$ cat src/rtl/seg_scan_pkg.sv
// Shared types and constants for the multiplexed seven-segment scan controller.
package seg_scan_pkg;

  localparam int unsigned NUM_DIGITS = 8;
  localparam int unsigned SEG_W      = 7;
  localparam int unsigned IDX_W      = 3;

  typedef logic [SEG_W-1:0] seg_pattern_t;
  typedef seg_pattern_t [NUM_DIGITS-1:0] frame_t;

  typedef enum logic {
    BLANK = 1'b0,
    ON    = 1'b1
  } scan_state_t;

  localparam seg_pattern_t            SEG_OFF_N = 7'h7F;
  localparam logic [NUM_DIGITS-1:0]   AN_OFF_N  = 8'hFF;

  // Active-low one-hot anode select for a digit index.
  function automatic logic [NUM_DIGITS-1:0] an_select_n(input logic [IDX_W-1:0] idx);
    return ~(NUM_DIGITS'(1) << idx);
  endfunction

endpackage

$ cat src/rtl/seg_scan_controller_scan_timer.sv
// Slot counter and BLANK/ON sequencing; scan_idx and frame_done are delayed one
// cycle so they line up with the registered pins derived from the raw counter.
module scan_timer
  import seg_scan_pkg::*;
#(
  parameter int unsigned DIGIT_TICKS = 12500,
  parameter int unsigned BLANK_TICKS = 500,
  parameter int unsigned CNT_W       = $clog2(BLANK_TICKS + DIGIT_TICKS)
) (
  input  logic             clk,
  input  logic             reset_n,
  output scan_state_t      o_state,
  output logic [CNT_W-1:0] o_cnt,
  output logic [IDX_W-1:0] o_idx,
  output logic [IDX_W-1:0] o_scan_idx,
  output logic             o_frame_done
);

  localparam int unsigned SLOT_TICKS = BLANK_TICKS + DIGIT_TICKS;

  scan_state_t      r_state;
  scan_state_t      w_state_nxt;
  logic [CNT_W-1:0] r_cnt;
  logic [CNT_W-1:0] w_cnt_nxt;
  logic [IDX_W-1:0] r_idx;
  logic [IDX_W-1:0] w_idx_nxt;
  logic [IDX_W-1:0] r_scan_idx;
  logic             r_frame_done;
  logic             w_slot_last;

  assign w_slot_last = (r_cnt == CNT_W'(SLOT_TICKS - 1));

  always_ff @(posedge clk or negedge reset_n) begin
    if (!reset_n) begin
      r_state      <= BLANK;
      r_cnt        <= '0;
      r_idx        <= '0;
      r_scan_idx   <= '0;
      r_frame_done <= 1'b0;
    end else begin
      r_state      <= w_state_nxt;
      r_cnt        <= w_cnt_nxt;
      r_idx        <= w_idx_nxt;
      r_scan_idx   <= r_idx;
      r_frame_done <= w_slot_last && (r_idx == IDX_W'(NUM_DIGITS - 1));
    end
  end

  always_comb begin
    w_state_nxt = r_state;
    w_cnt_nxt   = r_cnt + CNT_W'(1);
    w_idx_nxt   = r_idx;
    unique case (r_state)
      BLANK: begin
        if (r_cnt == CNT_W'(BLANK_TICKS - 1)) w_state_nxt = ON;
      end
      ON: begin
        if (w_slot_last) begin
          w_state_nxt = BLANK;
          w_cnt_nxt   = '0;
          w_idx_nxt   = r_idx + IDX_W'(1);
        end
      end
      default: w_state_nxt = BLANK;
    endcase
  end

  assign o_state      = r_state;
  assign o_cnt        = r_cnt;
  assign o_idx        = r_idx;
  assign o_scan_idx   = r_scan_idx;
  assign o_frame_done = r_frame_done;

endmodule

$ cat src/rtl/seg_scan_controller.sv
// 8-digit seven-segment scan controller: double-buffered frame, per-digit
// enable, brightness PWM and registered SEG/AN pins.
module seg_scan_controller
  import seg_scan_pkg::*;
#(
  parameter int unsigned DIGIT_TICKS = 12500,
  parameter int unsigned BLANK_TICKS = 500,
  parameter int unsigned BRIGHT_W    = 3
) (
  input  logic                        clk,
  input  logic                        reset_n,
  input  logic [NUM_DIGITS*SEG_W-1:0] frame_data,
  input  logic                        frame_valid,
  output logic                        frame_ready,
  input  logic [NUM_DIGITS-1:0]       digit_en,
  input  logic [BRIGHT_W-1:0]         brightness,
  output logic [SEG_W-1:0]            seg_n,
  output logic [NUM_DIGITS-1:0]       an_n,
  output logic [IDX_W-1:0]            scan_idx,
  output logic                        frame_done
);

  localparam int unsigned CNT_W = $clog2(BLANK_TICKS + DIGIT_TICKS);
  localparam int unsigned THR_W = $clog2(DIGIT_TICKS) + 1;
  localparam int unsigned CMP_W = CNT_W + THR_W;
  localparam int unsigned STEP  = DIGIT_TICKS / 8;

  scan_state_t      w_state;
  logic [CNT_W-1:0] w_cnt;
  logic [IDX_W-1:0] w_idx;
  logic             w_frame_done;
  logic [CNT_W-1:0] w_on_cnt;
  logic [THR_W-1:0] w_thr;
  logic             w_lit;

  frame_t                r_active;
  frame_t                r_pending;
  logic                  r_frame_ready;
  logic                  r_slot_en;
  logic [THR_W-1:0]      r_thr;
  logic [SEG_W-1:0]      r_seg_n;
  logic [NUM_DIGITS-1:0] r_an_n;

  scan_timer #(
    .DIGIT_TICKS (DIGIT_TICKS),
    .BLANK_TICKS (BLANK_TICKS),
    .CNT_W       (CNT_W)
  ) u_scan_timer (
    .clk          (clk),
    .reset_n      (reset_n),
    .o_state      (w_state),
    .o_cnt        (w_cnt),
    .o_idx        (w_idx),
    .o_scan_idx   (scan_idx),
    .o_frame_done (w_frame_done)
  );

  assign w_on_cnt = w_cnt - CNT_W'(BLANK_TICKS);
  assign w_thr    = (THR_W'(brightness) + THR_W'(1)) * THR_W'(STEP);

  // The first ON cycle is always lit (thr >= 1), so brightness can be captured then.
  always_comb begin
    w_lit = 1'b0;
    if (w_state == ON && r_slot_en) begin
      if (w_on_cnt == '0) w_lit = 1'b1;
      else                w_lit = (CMP_W'(w_on_cnt) < CMP_W'(r_thr));
    end
  end

  always_ff @(posedge clk or negedge reset_n) begin
    if (!reset_n) begin
      r_slot_en <= 1'b0;
      r_thr     <= '0;
      r_seg_n   <= SEG_OFF_N;
      r_an_n    <= AN_OFF_N;
    end else begin
      if (w_cnt == '0)                      r_slot_en <= digit_en[w_idx];
      if (w_state == ON && w_on_cnt == '0)  r_thr     <= w_thr;
      r_an_n  <= w_lit ? an_select_n(w_idx) : AN_OFF_N;
      r_seg_n <= w_lit ? ~r_active[w_idx]   : SEG_OFF_N;
    end
  end

  // Pending buffer accepts when empty; promotion only at frame_done, so no tearing.
  always_ff @(posedge clk or negedge reset_n) begin
    if (!reset_n) begin
      r_active      <= '0;
      r_pending     <= '0;
      r_frame_ready <= 1'b1;
    end else if (frame_valid && r_frame_ready) begin
      r_pending     <= frame_data;
      r_frame_ready <= 1'b0;
    end else if (w_frame_done && !r_frame_ready) begin
      r_active      <= r_pending;
      r_frame_ready <= 1'b1;
    end
  end

  assign frame_ready = r_frame_ready;
  assign seg_n       = r_seg_n;
  assign an_n        = r_an_n;
  assign frame_done  = w_frame_done;

endmodule
$ cat config.mk
export PLATFORM = asap7
export DESIGN_NAME = seg_scan_controller
export DESIGN_NICKNAME = d
export VERILOG_FILES = /design/src/rtl/seg_scan_pkg.sv /design/src/rtl/seg_scan_controller_scan_timer.sv /design/src/rtl/seg_scan_controller.sv
export SDC_FILE = /design/constraint.sdc
export NUM_CORES = 1
export LEC_CHECK = 0
export BUFFER_PORTS_ARGS = -buffer_cell BUFx2_ASAP7_75t_R
export CAP_MARGIN = 15
export CORE_UTILIZATION = 60
export CORNER = TC
export CTS_BUF_LIST = BUFx8_ASAP7_75t_R
export CTS_CLUSTER_SIZE = 30
export DETAILED_ROUTE_END_ITERATION = 10
export GPL_TIMING_DRIVEN = 0
export PLACE_DENSITY = 0.82
export SLEW_MARGIN = 10
export SYNTH_ARGS = -nofsm -noshare
export SYNTH_HDL_FRONTEND = slang
export SYNTH_SLANG_ARGS = --single-unit
$ cat constraint.sdc
# times in ps, capacitances in fF
create_clock -name clk -period 450 [get_ports clk]
set_clock_uncertainty 20 [all_clocks]
set_input_delay 135 -clock clk [delete_from_list [all_inputs] [get_ports clk]]
set_output_delay 135 -clock clk [all_outputs]
set_load 1 [all_outputs]
# After elaboration in Yosys (flattened, before gate mapping)
# Index checks and enable logic that the tools add are counted.
# Widths: inputs -> output; s select.
[word_totals] input_bits=70 reg_bits=165
[op_classes] n_reduce_logical=11 order_cmp=2 n_addsub=4 n_shift=1 n_bitwise=4 multipliers=1 muxes=15 n_eq_ne=3
[op_table] operator="$logic_not 14->1" count=2
[op_table] operator="$mux 14" count=2
[op_table] operator="$bmux 7 s3" count=1
[op_table] operator="$lt 14x15->1" count=1
[op_table] operator="$add 14x1->14 const B" count=1
[op_table] operator="$eq 14x14->1 const B" count=1
[op_table] operator="$eq 14x9->1 const B" count=1
[op_table] operator="$mul 4x10->14 const B" count=1
[op_table] operator="$mux 7" count=2
[op_table] operator="$sub 14x9->14 const B" count=1
[op_table] operator="$mux 8" count=1
[op_table] operator="$not 8->8" count=1
[op_table] operator="$shl 1x3->8 const A" count=1
[op_table] operator="$mux 1" count=7
[op_table] operator="$not 7->7" count=1
[op_table] operator="$logic_and 1x1->1" count=5
[op_table] operator="$add 3x1->4 const B" count=1
[op_table] operator="$lt 3x4->1 const B" count=1
[op_table] operator="$reduce_and 2->1" count=2
[op_table] operator="$add 3x1->3 const B" count=1
[op_table] operator="$bmux 1 s3" count=1
[op_table] operator="$eq 3x3->1 const B" count=1
[op_table] operator="$not 1->1" count=2
[op_table] operator="$pmux 1 s2" count=1
[op_table] operator="other kinds (2)" count=2

# Longest topological paths before layout
# Gate-level depths: netlist of the first run.
[logic_depth] depth_word=5 depth_mapped=11 ltp_nobuf=8

# Modules after synthesis
# From an unflattened synthesis of the first run, not the netlist that was laid out.
[hier_totals] hier_cells=766 hier_area_um2=118.944
[by_module_without_submodules] mod="seg_scan_controller" cells_per_inst=674 area_per_inst_um2=104.276 n_inst=1
[by_module_without_submodules] mod="scan_timer" cells_per_inst=92 area_per_inst_um2=14.667 n_inst=1

# Worst setup path after synthesis of the first run
# Ideal clock, no wire load.
[synth_path] kind="register to register" startpoint="register u_scan_timer.r_cnt[7] (netlist: u_scan_timer.o_cnt[7])" endpoint="register r_thr[3]" arrival_ps=365.6 setup_slack_ps=45.6 n_path_buf=3 t_required_ps=411.2 synth_period_minus_slack_ps=404.4 stages_incl_launch_ff=11 path_cell_list="DFFASRHQNx1 > BUFx6f > OR4x1 > BUFx3 > OA211x2 > XNOR2x1 > OR5x1 > OR2x2 > BUFx2 > NAND2x1 > OA21x2"
[synth_via] elab_chain_cells=3
[synth_rtl] item="from (decl)" line="seg_scan_controller_scan_timer.sv:23" source="logic [CNT_W-1:0] r_cnt;"
[synth_rtl] item="from (signal assigned)" line="seg_scan_controller_scan_timer.sv:42" source="r_cnt <= w_cnt_nxt;"
[synth_rtl] item="$sub 14x9->14" line="seg_scan_controller.sv:58" source="assign w_on_cnt = w_cnt - CNT_W'(BLANK_TICKS);"
[synth_rtl] item="$logic_not 14->1" line="seg_scan_controller.sv:78" source="if (w_state == ON && w_on_cnt == '0) r_thr <= w_thr;"
[synth_rtl] item="$logic_and 1x1->1" line="seg_scan_controller.sv:78"
[synth_rtl] item="to (signal assigned)" line="seg_scan_controller.sv:78"
[synth_rtl] item="to (decl)" line="seg_scan_controller.sv:40" source="logic [THR_W-1:0] r_thr;"
# No other way between the ends.
# A chain may end at the register's enable or synchronous reset.

# Worst setup path in the final report of the first run
[layout_path] startpoint="register u_scan_timer.r_cnt[8] (netlist: u_scan_timer.o_cnt[8])" endpoint="register r_thr[10]"
# The elaborated chain is that of the path after synthesis.

==> results of run 1 <==
-- synthesized netlist by cell type --
cell / instances / area [sq um]
OAI21x1: 7 / 0.816
XNOR2x2: 10 / 1.60
AO221x1: 1 / 0.146
AND4x1: 6 / 0.612
TIEHIx1: 1 / 0.0437
INVx1: 43 / 1.88
OR4x1: 22 / 2.25
NAND3x1: 1 / 0.160
OA22x2: 7 / 1.02
AND3x1: 67 / 5.86
AOI21x1: 63 / 7.35
MAJx2: 2 / 0.262
AOI211x1: 2 / 0.350
BUFx2: 48 / 3.50
OA211x2: 19 / 2.22
BUFx3: 3 / 0.262
OR2x2: 9 / 0.787
NOR2x1: 61 / 5.34
OA222x2: 1 / 0.175
AND2x2: 25 / 2.19
AO32x1: 2 / 0.233
OA21x2: 36 / 3.67
NAND2x1: 27 / 2.36
DFFASRHQNx1: 162 / 61.4
OR5x1: 3 / 0.350
XNOR2x1: 5 / 0.875
BUFx6f: 4 / 0.583
OA31x2: 3 / 0.656
AOI221x1: 1 / 0.204
AO21x1: 80 / 7.00
XOR2x2: 9 / 1.44
OR3x1: 16 / 1.40
-- routing by layer --
metal  vias up  part of all wire
M7           -                 0
M6           0                 0
M5           0             0.025
M4          56              0.12
M3         588              0.50
M2        4354              0.34
M1        2937                 -
-- placed cells by master (no fill, tap or decap), drive strengths merged --
cell	instances
OA211	19
MAJ	2
OA22	7
OR2	9
XOR2	9
XNOR2	15
AND4	6
AO221	1
OR5	3
AOI221	1
INV	52
AND2	25
CKINVDC	5
OR4	22
NAND3	1
TIEHI	162
AOI211	2
AO32	2
AND3	67
OA31	3
OR3	16
NOR2	61
NAND2	27
OAI21	7
AO21	80
DFFASRHQN	162
OA21	36
OA222	1
BUF	164
AOI21	63
-- worst max-delay path by stage --
stage	from	endpoint	depth (start not counted)
CTS	u_scan_timer.o_cnt[8]	r_thr[10]	9
detailed placement	u_scan_timer.o_cnt[8]	r_thr[10]	9
global route	u_scan_timer.o_cnt[8]	r_thr[10]	9
global placement	reset_n	seg_n[6]	1
floorplan	u_scan_timer.o_cnt[7]	r_thr[3]	10
finish	u_scan_timer.o_cnt[8]	r_thr[10]	9
-- registers in the layout, summed over array words and instances (netlist names) --
| name | cells |
|---|---|
| an_n | 8 |
| frame_ready | 1 |
| r_active | 56 |
| r_pending | 56 |
| r_slot_en | 1 |
| r_thr | 11 |
| seg_n | 7 |
| u_scan_timer.o_cnt | 14 |
| u_scan_timer.o_frame_done | 1 |
| u_scan_timer.o_idx | 3 |
| u_scan_timer.o_scan_idx | 3 |
| u_scan_timer.o_state | 1 |
-- layout make-up --
class | count | area [sq um] | area share
flip-flops and latches | 162 | 61.4 | 0.438
multi-input cells | 485 | 49.3 | 0.352
repair buffers | 91 | 7.41 | 0.0529
tie cells | 162 | 7.09 | 0.0506
plain buffers | 55 | 4.34 | 0.0310
clock buffers | 18 | 3.15 | 0.0225
well taps | 102 | 2.97 | 0.0212
clock inverters | 14 | 2.52 | 0.0180
inverters | 43 | 1.88 | 0.0134
-- through the flow --
step                setup slack (ps)  hold slack, ps  std cells
floorplan                       45.6            34.7        907
global placement                -127            36.4       1098
detailed placement              16.5            37.3       1100
CTS                             12.5            35.3       1132
global route                    2.24            37.8       1132
finish                          11.7            37.2       1132
-- cell families after synthesis --
logic type      share of synthesized area
compound gates                      0.204
xor+xnor                           0.0335
fa+ha+maj                         0.00224
buf+inv                            0.0532
flops                               0.525
other cells                      0.000374
simple gates                        0.182
-- power groups by stage --
stage               Combinational (mW)  Sequential (mW)  Clock, mW
CTS                              0.136            0.414      0.335
global placement                 0.130            0.423          0
detailed placement               0.135            0.422          0
global route                     0.145            0.417      0.346
finish                           0.136            0.414      0.334
floorplan                        0.105            0.415          0
==> out/qor.csv, run 1 <==
stage;metric;value;unit
critical_path;Reg2Reg Depth;9;
grt;number of global-route vias before repair;7281;
power;register share of total power;0.468;
final_layout;P&R area growth vs syn;19.7;%
critical_path;worst setup path class;flip-flop to flip-flop;
grt;grt ovf;0;
clock_tree;CTS root buf;BUFx8;
run_status;status;finished, final reports clean;
critical_path;startpoint type of the worst setup path;flip-flop;
grt;M4 usage in global routing;0.0319;
timing;unrepaired setup endpoints after global routing;false;
synth;post-synthesis sequential area ratio;0.525;
clock_tree;hold_buf cts;0;
hold_path;Min-Delay Path Class;flip-flop to flip-flop;
drt;M4 wire length;278;um
critical_path;Crit. End Element;flip-flop;
grt;largest net degree at the start of global routing;61;
critical_path;critical path's slowest cell;DFFASRHQNx1;
timing;Max Freq;2.28;GHz
power;internal power;0.601;mW
floorplanning;DIE AREA;255;sq um
timing;Hold Violations, Final;0;
placement;Final Wtd Congestion;0.568;
clock_tree;CTS tree;built;
clock_tree;Skew-Pair Late Insertion Delay;65;ps
drt;DR vias;7935;
critical_path;WP data required;476;ps
timing;Slew Limit Fails;0;
critical_path;reg2reg end;r_thr[10];
power;Power Density;6310;nW/um^2
synth;Netlist cell types;32;
power;sw frac;0.320;
synth;mean area per synthesized cell;0.157;sq um
power;Power Total;0.884;mW
drt;final WL;2.23;mm
grt;M3 Use GR;0.216;
clock_tree;CTS Buf Count;17;
critical_path;critical path arrival;465;ps
final_layout;post-layout util;0.730;
drt;M2 wire length;767;um
hold_path;Hold EP;r_active[22];
grt;Global Route Usage Sum;0.109;
final_layout;final instance area;140;sq um
grt;global-route wire length before repair;3.64;mm
run;max cap viols;0;
timing;min Tclk post-route;438;ps
grt;grt peak-use layer;M2;
critical_path;crit-path max FO;10;
synth;synth warn;1;
clock_tree;clk sinks;162;
critical_path;Critical Path Max Stage Delay;82;ps
floorplanning;core area;192;sq um
timing;setup TNS;0;ps
clock_tree;CTS resizes;0;
drt;first-pass detailed-route iteration total;4;
critical_path;Crit Reg-Reg Startpoint;u_scan_timer.o_cnt[8];
floorplanning;number of placed I/O pins;90;
floorplanning;site row count;51;
final_layout;Fillers;983;
grt;M2 Use GR;0.264;
placement;PortBufs;89;
synth;FF+latch count, synth;162;
hold_path;hold_sp;r_active[22];
final_layout;Ant. Diodes;0;
placement;DP Wirelength;1.66;mm
critical_path;Bufs and invs on worst path;2;
critical_path;worst reg-to-reg setup slack;12;ps
clock_tree;clk buf depth;2;
timing;slew margin rel.;0.688;
power;leakage;108;nW
clock_tree;Post-CTS Setup Bufs;0;
floorplanning;Chip Height;16.0;um
timing;Worst Max-Slew Pin Slew;99.8;ps
drt;routed vias/inst;7.01;
critical_path;CP top delay family;simple AND/OR/NAND/NOR gates;
synth;Post-Synthesis Cells;746;
synth;synthesized cell area;117;sq um
power;Clk pwr share;0.378;
drt;drt wl/cell;1.97;um
power;Max VDD drop;0.00296;V
drt;Starting DRT DRC Count;205;
timing;Tcrit/Tclk final;0.974;
final_layout;ratio of cells with drive above 1 in the final layout;0.289;
power;Switch Pwr;0.283;mW
floorplanning;die width;16.0;um
drt;M3 Wirelength;1.12;mm
hold_path;Hold Path Depth;1;
power;combinational power share;0.154;
placement;DP Area;134;sq um
drt;post-route ant nets;0;
final_layout;final net count;1087;
drt;drt drc;0;
timing;setup violators final;0;
floorplanning;Initial Util;0.610;
critical_path;crit-path cells;OR4x1 -> BUFx3 -> OA211x2 -> XNOR2x1 -> OR5x1 -> OR2x2 -> BUFx2 -> NAND2x1 -> OA21x2;
clock_tree;Clock transition at path regs;18;ps
clock_tree;H-tree levels;4;
Note: power is estimated with default switching activity, not from simulation.
==> run 2: changes to the inputs <==
--- a/config.mk
+++ b/config.mk
@@ -5,6 +5,7 @@
 export SDC_FILE = /design/constraint.sdc
 export NUM_CORES = 1
 export LEC_CHECK = 0
+export ABC_AREA = 1
 export BUFFER_PORTS_ARGS = -buffer_cell BUFx2_ASAP7_75t_R
 export CAP_MARGIN = 15
 export CORE_UTILIZATION = 60
@@ -14,6 +15,7 @@
 export DETAILED_ROUTE_END_ITERATION = 10
 export GPL_TIMING_DRIVEN = 0
 export PLACE_DENSITY = 0.82
+export RECOVER_POWER = 50
 export SLEW_MARGIN = 10
 export SYNTH_ARGS = -nofsm -noshare
 export SYNTH_HDL_FRONTEND = slang
==> constraint.sdc (replaced) <==
# times in ps, capacitances in fF
create_clock -name clk -period 560 [get_ports clk]
set_clock_uncertainty 20 [all_clocks]
set_input_delay 168 -clock clk [delete_from_list [all_inputs] [get_ports clk]]
set_output_delay 168 -clock clk [all_outputs]
set_load 1 [all_outputs]
==> run 2 against run 1 <==
- routed wire length fell by 6.2%
- first-iteration DRC count rose by 2.9%
- synthesized cell count rose by 9.8%
- largest cell class unchanged
- register-to-register slack improved by 87 ps
- die area rose by 4.0%
- highest routed layer unchanged
- combinational power fell by 79%
- worst setup slack improved by 87 ps
- final area rose by 3.3%
- critical path type unchanged
- count of clock-buffer cells in the layout fell by 1
==> out/qor.csv, run 2 <==
stage;metric;value;unit;change
synth;FF+latch count, synth;162;;unchanged
synth;mean area per synthesized cell;0.149;sq um;-4.8%
drt;post-route ant nets;0;;unchanged
timing;fin worst setup slack;98.5;ps;+86.8 ps
floorplanning;DIE AREA;265;sq um;+4.0%
critical_path;Crit. End Element;flip-flop;;
synth;synth warn;1;;unchanged
clock_tree;CTS resizes;0;;unchanged
synth;Netlist cell types;31;;-3.1%
clock_tree;CTS tree;built;;
clock_tree;Skew-Pair Late Insertion Delay;64;ps;about the same
floorplanning;number of placed I/O pins;90;;unchanged
drt;drt drc;0;;unchanged
final_layout;Layout Cells excl Fill;1206;;+6.5%
drt;drt wl/cell;1.73;um;-12%
final_layout;FF+latch area;61.4;sq um;unchanged
clock_tree;CTS Buf Count;17;;unchanged
floorplanning;die width;16.3;um;+2.0%
power;Power Density;3590;nW/um^2;-43%
drt;DR vias;7683;;-3.2%
placement;pre-CTS WS;110;ps;+93.1 ps
timing;WHS;30.8;ps;-6.36 ps
final_layout;most frequent cells in the layout;DFFASRHQNx1 (162), TIEHIx1 (162), BUFx2 (129), INVx1 (124), NAND2x1 (93);;
final_layout;P&R area growth vs syn;18.2;%;
power;Power Total;0.519;mW;-41%
timing;Hold Violations, Final;0;;unchanged
synth;synthesized cell area;122;sq um;+4.6%
clock_tree;clk sinks;162;;unchanged
critical_path;critical path arrival;480;ps;+16 ps
final_layout;Ant. Diodes;0;;unchanged
timing;Max Freq;2.17;GHz;-5.0%
synth;most frequent cell after synthesis;DFFASRHQNx1;;
final_layout;ratio of cells with drive above 1 in the final layout;0.277;;-0.0126
floorplanning;Initial Util;0.614;;+0.00367
drt;Starting DRT DRC Count;211;;+2.9%
timing;Slew Limit Fails;0;;unchanged
grt;Global Route Usage Sum;0.103;;-0.00561
timing;Worst Max-Slew Pin Slew;257;ps;+157 ps
critical_path;crit-path max FO;10;;unchanged
synth;Primary FF master, synth;DFFASRHQNx1;;
placement;DP Wirelength;1.64;mm;-1.4%
synth;asr flop ratio synth;1.00;;unchanged
critical_path;Bufs and invs on worst path;3;;+1
critical_path;CP top delay family;compound AO/OA/AOI/OAI gates;;
final_layout;final net count;1159;;+6.6%
final_layout;Fillers;1050;;+6.8%
critical_path;worst setup path class;flip-flop to flip-flop;;
placement;Final Wtd Congestion;0.578;;+1.7%
power;leakage;120;nW;+11%
clock_tree;hold_buf cts;0;;unchanged
synth;top cells by area, synth;DFFASRHQNx1 (50%), OA21x2 (7.2%), NAND2x1 (6.6%);;
clock_tree;H-tree levels;4;;unchanged
floorplanning;Chip Height;16.3;um;+2.0%
floorplanning;site row count;52;;+2.0%
placement;DP Cell Count;1174;;+6.7%
synth;post-synth top area cell;DFFASRHQNx1;;
clock_tree;CTS root buf;BUFx8;;
critical_path;startpoint type of the worst setup path;flip-flop;;
drt;final WL;2.09;mm;-6.2%
power;Max VDD drop;0.00213;V;-28%
critical_path;most frequent CP cell;OAI21x1;;
run_status;status;finished, final reports clean;;
synth;Post-Synthesis Cells;819;;+9.8%
floorplanning;core area;199;sq um;+3.9%
final_layout;area of the multi-input gates;51.9;sq um;+5.2%
clock_tree;Post-CTS Setup Bufs;0;;unchanged
hold_path;Min-Delay Path Class;flip-flop to flip-flop;;
run;max cap viols;0;;unchanged
timing;unrepaired setup endpoints after global routing;false;;
drt;first-pass detailed-route iteration total;5;;+1
drt;routed vias/inst;6.37;;-9.1%
grt;global-route wire length before repair;3.52;mm;-3.5%
clock_tree;Clock transition at path regs;18;ps;about the same
timing;setup violators final;0;;unchanged
grt;largest net degree at the start of global routing;61;;unchanged
critical_path;Critical Path Max Stage Delay;61;ps;-22 ps
synth;top cells by count, synth;DFFASRHQNx1 (162), INVx1 (122), NAND2x1 (93);;
timing;Tcrit/Tclk final;0.824;;-0.150
grt;grt ovf;0;;unchanged
grt;number of global-route vias before repair;7521;;+3.3%
critical_path;critical path's slowest cell;DFFASRHQNx1;;
timing;slew margin rel.;0.196;;-0.492
synth;post-synth top area share;0.502;;-0.0229
critical_path;crit-path cells;BUFx6f -> AOI21x1 -> INVx4 -> OAI21x1 -> NOR2x1 -> NAND2x1 -> AOI21x1 -> NOR2x1 -> NAND2x2 -> OAI21x1 -> OAI21x1 -> BUFx12f -> NAND3x2;;
critical_path;WP data required;579;ps;+103 ps
timing;min Tclk post-route;462;ps;+23.2 ps
clock_tree;clk buf depth;2;;unchanged
placement;PortBufs;88;;-1.1%
synth;post-synthesis sequential area ratio;0.502;;-0.0229
==> run 2: cell types whose count changed after synthesis, moves of 24 or more <==
cell     before  now
OA21x2       36   86
NAND2x1      27   93
AOI21x1      63   14
INVx1        43  122
AND3x1       67   17
OAI21x1       7   39
AO21x1       80   56
==> run 2: cells by family (layout without fill, tap and decap cells) <==
logic type | count (synthesis) | after routing | synth area share
flops | 162 | 162 | 0.502
xor+xnor | 18 | 18 | 0.0237
compound gates | 228 | 228 | 0.199
simple gates | 242 | 242 | 0.201
buf+inv | 167 | 289 | 0.0734
fa+ha+maj | 1 | 1 | 0.00107
other cells | 1 | 162 | 0.000358
==> run 2: area by class of cell <==
cell class,count,share of cell area
flip-flops and latches,162,0.425
multi-input cells,489,0.359
tie cells,162,0.0490
repair buffers,90,0.0479
inverters,123,0.0375
plain buffers,44,0.0246
well taps,104,0.0210
clock buffers,17,0.0206
clock inverters,15,0.0162
==> run 2: where the power goes <==
part | total [mW] | internal (mW) | switching [mW] | leakage, nW
registers | 0.241 | 0.241 | 0.000105 | 28.5
logic | 0.0280 | 0.00911 | 0.0188 | 85.5
clock network | 0.250 | 0.116 | 0.134 | 5.55
total | 0.519 | 0.367 | 0.153 | 120
==> run 2: metal layers <==
layer	vias up	track usage	wire (um)	share of wire
M3	426	0.214	1070	0.51
M6	0	0	0	0
M5	0	0.0252	51	0.024
M4	57	0.0292	231	0.11
M2	4200	0.237	736	0.35
M1	3000	-	-	-
M7	-	0	0	0
==> run 2: worst paths after layout <==
path	startpoint	to	slack, ps	depth (start not counted)
min in group asynchronous	reset_n	r_pending[48]	122	1
max in group asynchronous	reset_n	seg_n[1]	105	3
min	u_scan_timer.o_cnt[0]	u_scan_timer.o_cnt[0]	31	0
max	u_scan_timer.o_cnt[3]	seg_n[1]	98	13
max reg2reg	u_scan_timer.o_cnt[3]	seg_n[1]	98	13
min reg2reg	u_scan_timer.o_cnt[0]	u_scan_timer.o_cnt[0]	31	0
==> run 2: per-stage QoR <==
stage / setup TNS (ps) / utilization / area [sq um]
finish: 0 / 0.726 / 145
global route: 0 / 0.726 / 145
CTS: 0 / 0.728 / 145
detailed placement: 0 / 0.701 / 140
global placement: -604 / 0.696 / 139
floorplan: 0 / - / 129
==> run 3: changes to the inputs <==
==> constraint.sdc (replaced) <==
# times in ps, capacitances in fF
create_clock -name clk -period 450 [get_ports clk]
set_clock_uncertainty 20 [all_clocks]
set_input_delay 135 -clock clk [delete_from_list [all_inputs] [get_ports clk]]
set_output_delay 135 -clock clk [all_outputs]
set_load 1 [all_outputs]
==> run 3 against run 2 <==
- maximum frequency is 9.0% higher
- sequential share of layout area fell by 0.16 points
- utilization increased by 0.27 points
- non-clock buffer count rose by 6
- final area grew 0.37%
- critical path type unchanged
- largest power group unchanged
- worst setup slack worse by 72 ps
==> out/qor.csv, run 3 (synthesis results as in run 2) <==
stage;metric;value;unit;change
timing;Hold Violations, Final;0;;unchanged
grt;global-route wire length before repair;3.52;mm;about the same
power;Power Density;4450;nW/um^2;+24%
floorplanning;Initial Util;0.614;;unchanged
final_layout;Ant. Diodes;0;;unchanged
timing;Max Freq;2.36;GHz;+9.0%
timing;setup violators final;0;;unchanged
clock_tree;CTS Buf Count;17;;unchanged
final_layout;final net count;1165;;+0.52%
clock_tree;clk sinks;162;;unchanged
power;Power Total;0.647;mW;+25%
timing;Tcrit/Tclk final;0.941;;+0.116
floorplanning;Chip Height;16.3;um;unchanged
clock_tree;Skew-Pair Late Insertion Delay;64;ps;about the same
drt;post-route ant nets;0;;unchanged
floorplanning;site row count;52;;unchanged
final_layout;post-layout util;0.728;;+0.00271
power;sw frac;0.295;;+0.000813
drt;drt drc;0;;unchanged
critical_path;Crit Reg-Reg Startpoint;u_scan_timer.o_cnt[5];;
timing;setup TNS;0;ps;unchanged
final_layout;most frequent cells in the layout;DFFASRHQNx1 (162), TIEHIx1 (162), BUFx2 (128), INVx1 (124), NAND2x1 (93);;
timing;slew margin rel.;0.287;;+0.0907
critical_path;worst reg-to-reg setup slack;27;ps;-72 ps
power;Clk pwr share;0.482;;about the same
critical_path;worst setup path class;flip-flop to flip-flop;;
timing;WHS;31.1;ps;+0.326 ps
critical_path;Critical Path Max Stage Delay;58;ps;-3 ps
critical_path;CP startpoint;u_scan_timer.o_cnt[5];;
critical_path;crit-path cells;BUFx2 -> NOR2x2 -> NAND2x2 -> OAI21x1 -> NOR2x1 -> NAND2x1 -> AOI21x1 -> NOR2x1 -> NAND2x2 -> OAI21x1 -> OAI21x1 -> BUFx12f -> NAND3x2;;
grt;largest net degree at the start of global routing;61;;unchanged
clock_tree;Clock transition at path regs;18;ps;about the same
floorplanning;DIE AREA;265;sq um;unchanged
critical_path;crit-path max FO;10;;unchanged
power;leakage;121;nW;+1.1%
critical_path;Critical Path Sink;seg_n[5];;
power;Max VDD drop;0.00263;V;+24%
run;max cap viols;0;;unchanged
power;register share of total power;0.465;;about the same
power;combinational power share;0.054;;about the same
critical_path;WP data required;470;ps;-109 ps
drt;M2 wire length;730;um;-0.82%
clock_tree;CTS root buf;BUFx8;;
critical_path;most frequent CP cell;OAI21x1;;
drt;Starting DRT DRC Count;215;;+1.9%
grt;Global Route Usage Sum;0.103;;about the same
final_layout;P&R area growth vs syn;18.7;%;
placement;PortBufs;88;;unchanged
timing;unrepaired setup endpoints after global routing;false;;
timing;Worst Max-Slew Pin Slew;228;ps;-29.0 ps
drt;routed vias/inst;6.38;;+0.18%
floorplanning;die width;16.3;um;unchanged
drt;M4 wire length;227;um;-1.7%
placement;Final Wtd Congestion;0.578;;unchanged
final_layout;final instance area;145;sq um;+0.37%
floorplanning;core area;199;sq um;unchanged
drt;drt wl/cell;1.73;um;about the same
clock_tree;hold_buf cts;0;;unchanged
final_layout;ratio of cells with drive above 1 in the final layout;0.281;;+0.00392
hold_path;Min-Delay Path Class;flip-flop to flip-flop;;
clock_tree;H-tree levels;4;;unchanged
floorplanning;number of placed I/O pins;90;;unchanged
timing;min Tclk post-route;423;ps;-38.2 ps
placement;DP Wirelength;1.64;mm;unchanged
run_status;status;finished, final reports clean;;
grt;grt ovf;0;;unchanged
power;internal power;0.456;mW;+24%
power;Switch Pwr;0.191;mW;+25%
drt;DR vias;7735;;+0.68%
clock_tree;CTS resizes;0;;unchanged
grt;number of global-route vias before repair;7528;;+0.093%
drt;M3 Wirelength;1.09;mm;+1.9%
critical_path;reg2reg end;seg_n[5];;
drt;final WL;2.10;mm;+0.43%
placement;DP Area;140;sq um;unchanged
drt;first-pass detailed-route iteration total;4;;-1
critical_path;startpoint type of the worst setup path;flip-flop;;
critical_path;critical path arrival;443;ps;-37 ps
timing;Slew Limit Fails;0;;unchanged
critical_path;critical path's slowest cell;DFFASRHQNx1;;
critical_path;Crit. End Element;flip-flop;;
critical_path;Reg2Reg Depth;13;;unchanged
clock_tree;CTS tree;built;;
clock_tree;clk buf depth;2;;unchanged
-- run 3: power by group through the flow --
| stage | clock (mW) | sequential [mW] | combinational [mW] |
|---|---|---|---|
| 2_1_floorplan | 0 | 0.309 | 0.0136 |
| 3_3_place_gp | 0 | 0.310 | 0.0327 |
| 3_5_place_dp | 0 | 0.309 | 0.0356 |
| 4_1_cts | 0.313 | 0.300 | 0.0356 |
| 5_1_grt | 0.326 | 0.300 | 0.0377 |
| 6_report | 0.311 | 0.300 | 0.0348 |
-- run 3: stage by stage --
| step | instances | worst slack, ps |
|---|---|---|
| global placement | 1172 | -119 |
| global route | 1212 | 10.4 |
| detailed placement | 1174 | -0.431 |
| CTS | 1207 | 2.62 |
| floorplan | 980 | 30.6 |
| finish | 1212 | 26.7 |
-- run 3: worst max-delay path: cells and delay by family (launching register included) --
family	cells	cell delay, ps
AO/OA/AOI/OAI	4	95
buffers and inverters	2	67
flip-flops	1	58
AND/OR/NAND/NOR	7	149
-- run 3: final cells by class --
cell class,instances,area [sq um]
Tap cell,104,3.03
Clock buffer,17,2.97
Fill cell,1044,54.2
Sequential cell,162,61.4
Tie cell,162,7.09
Inverter,123,5.42
Timing Repair Buffer,96,7.46
Buffer,44,3.56
Clock inverter,15,2.35
Multi-Input combinational cell,489,51.9
-- run 3: timing repair --
item                                   CTS  global route
pin swaps                                1             2
setup endpoints to repair               10            10
endpoints found under the hold margin    0             0
setup buffers                            1             5
-- run 3: how the worst min path moves through the flow --
stage	startpoint	to	slack [ps]	cells after the start
2_1_floorplan	u_scan_timer.o_cnt[0]	u_scan_timer.o_cnt[0]	28	0
3_3_place_gp	u_scan_timer.o_cnt[0]	u_scan_timer.o_cnt[0]	29	0
3_5_place_dp	u_scan_timer.o_cnt[0]	u_scan_timer.o_cnt[0]	29	0
4_1_cts	u_scan_timer.o_cnt[0]	u_scan_timer.o_cnt[0]	31	0
5_1_grt	u_scan_timer.o_cnt[0]	u_scan_timer.o_cnt[0]	33	0
6_report	u_scan_timer.o_cnt[0]	u_scan_timer.o_cnt[0]	31	0
-- run 3: layer usage --
layer,track usage,part of all wire
M2,0.237,0.35
M3,0.214,0.52
M4,0.0292,0.11
M5,0.0252,0.024
M6,0,0
M7,0,0
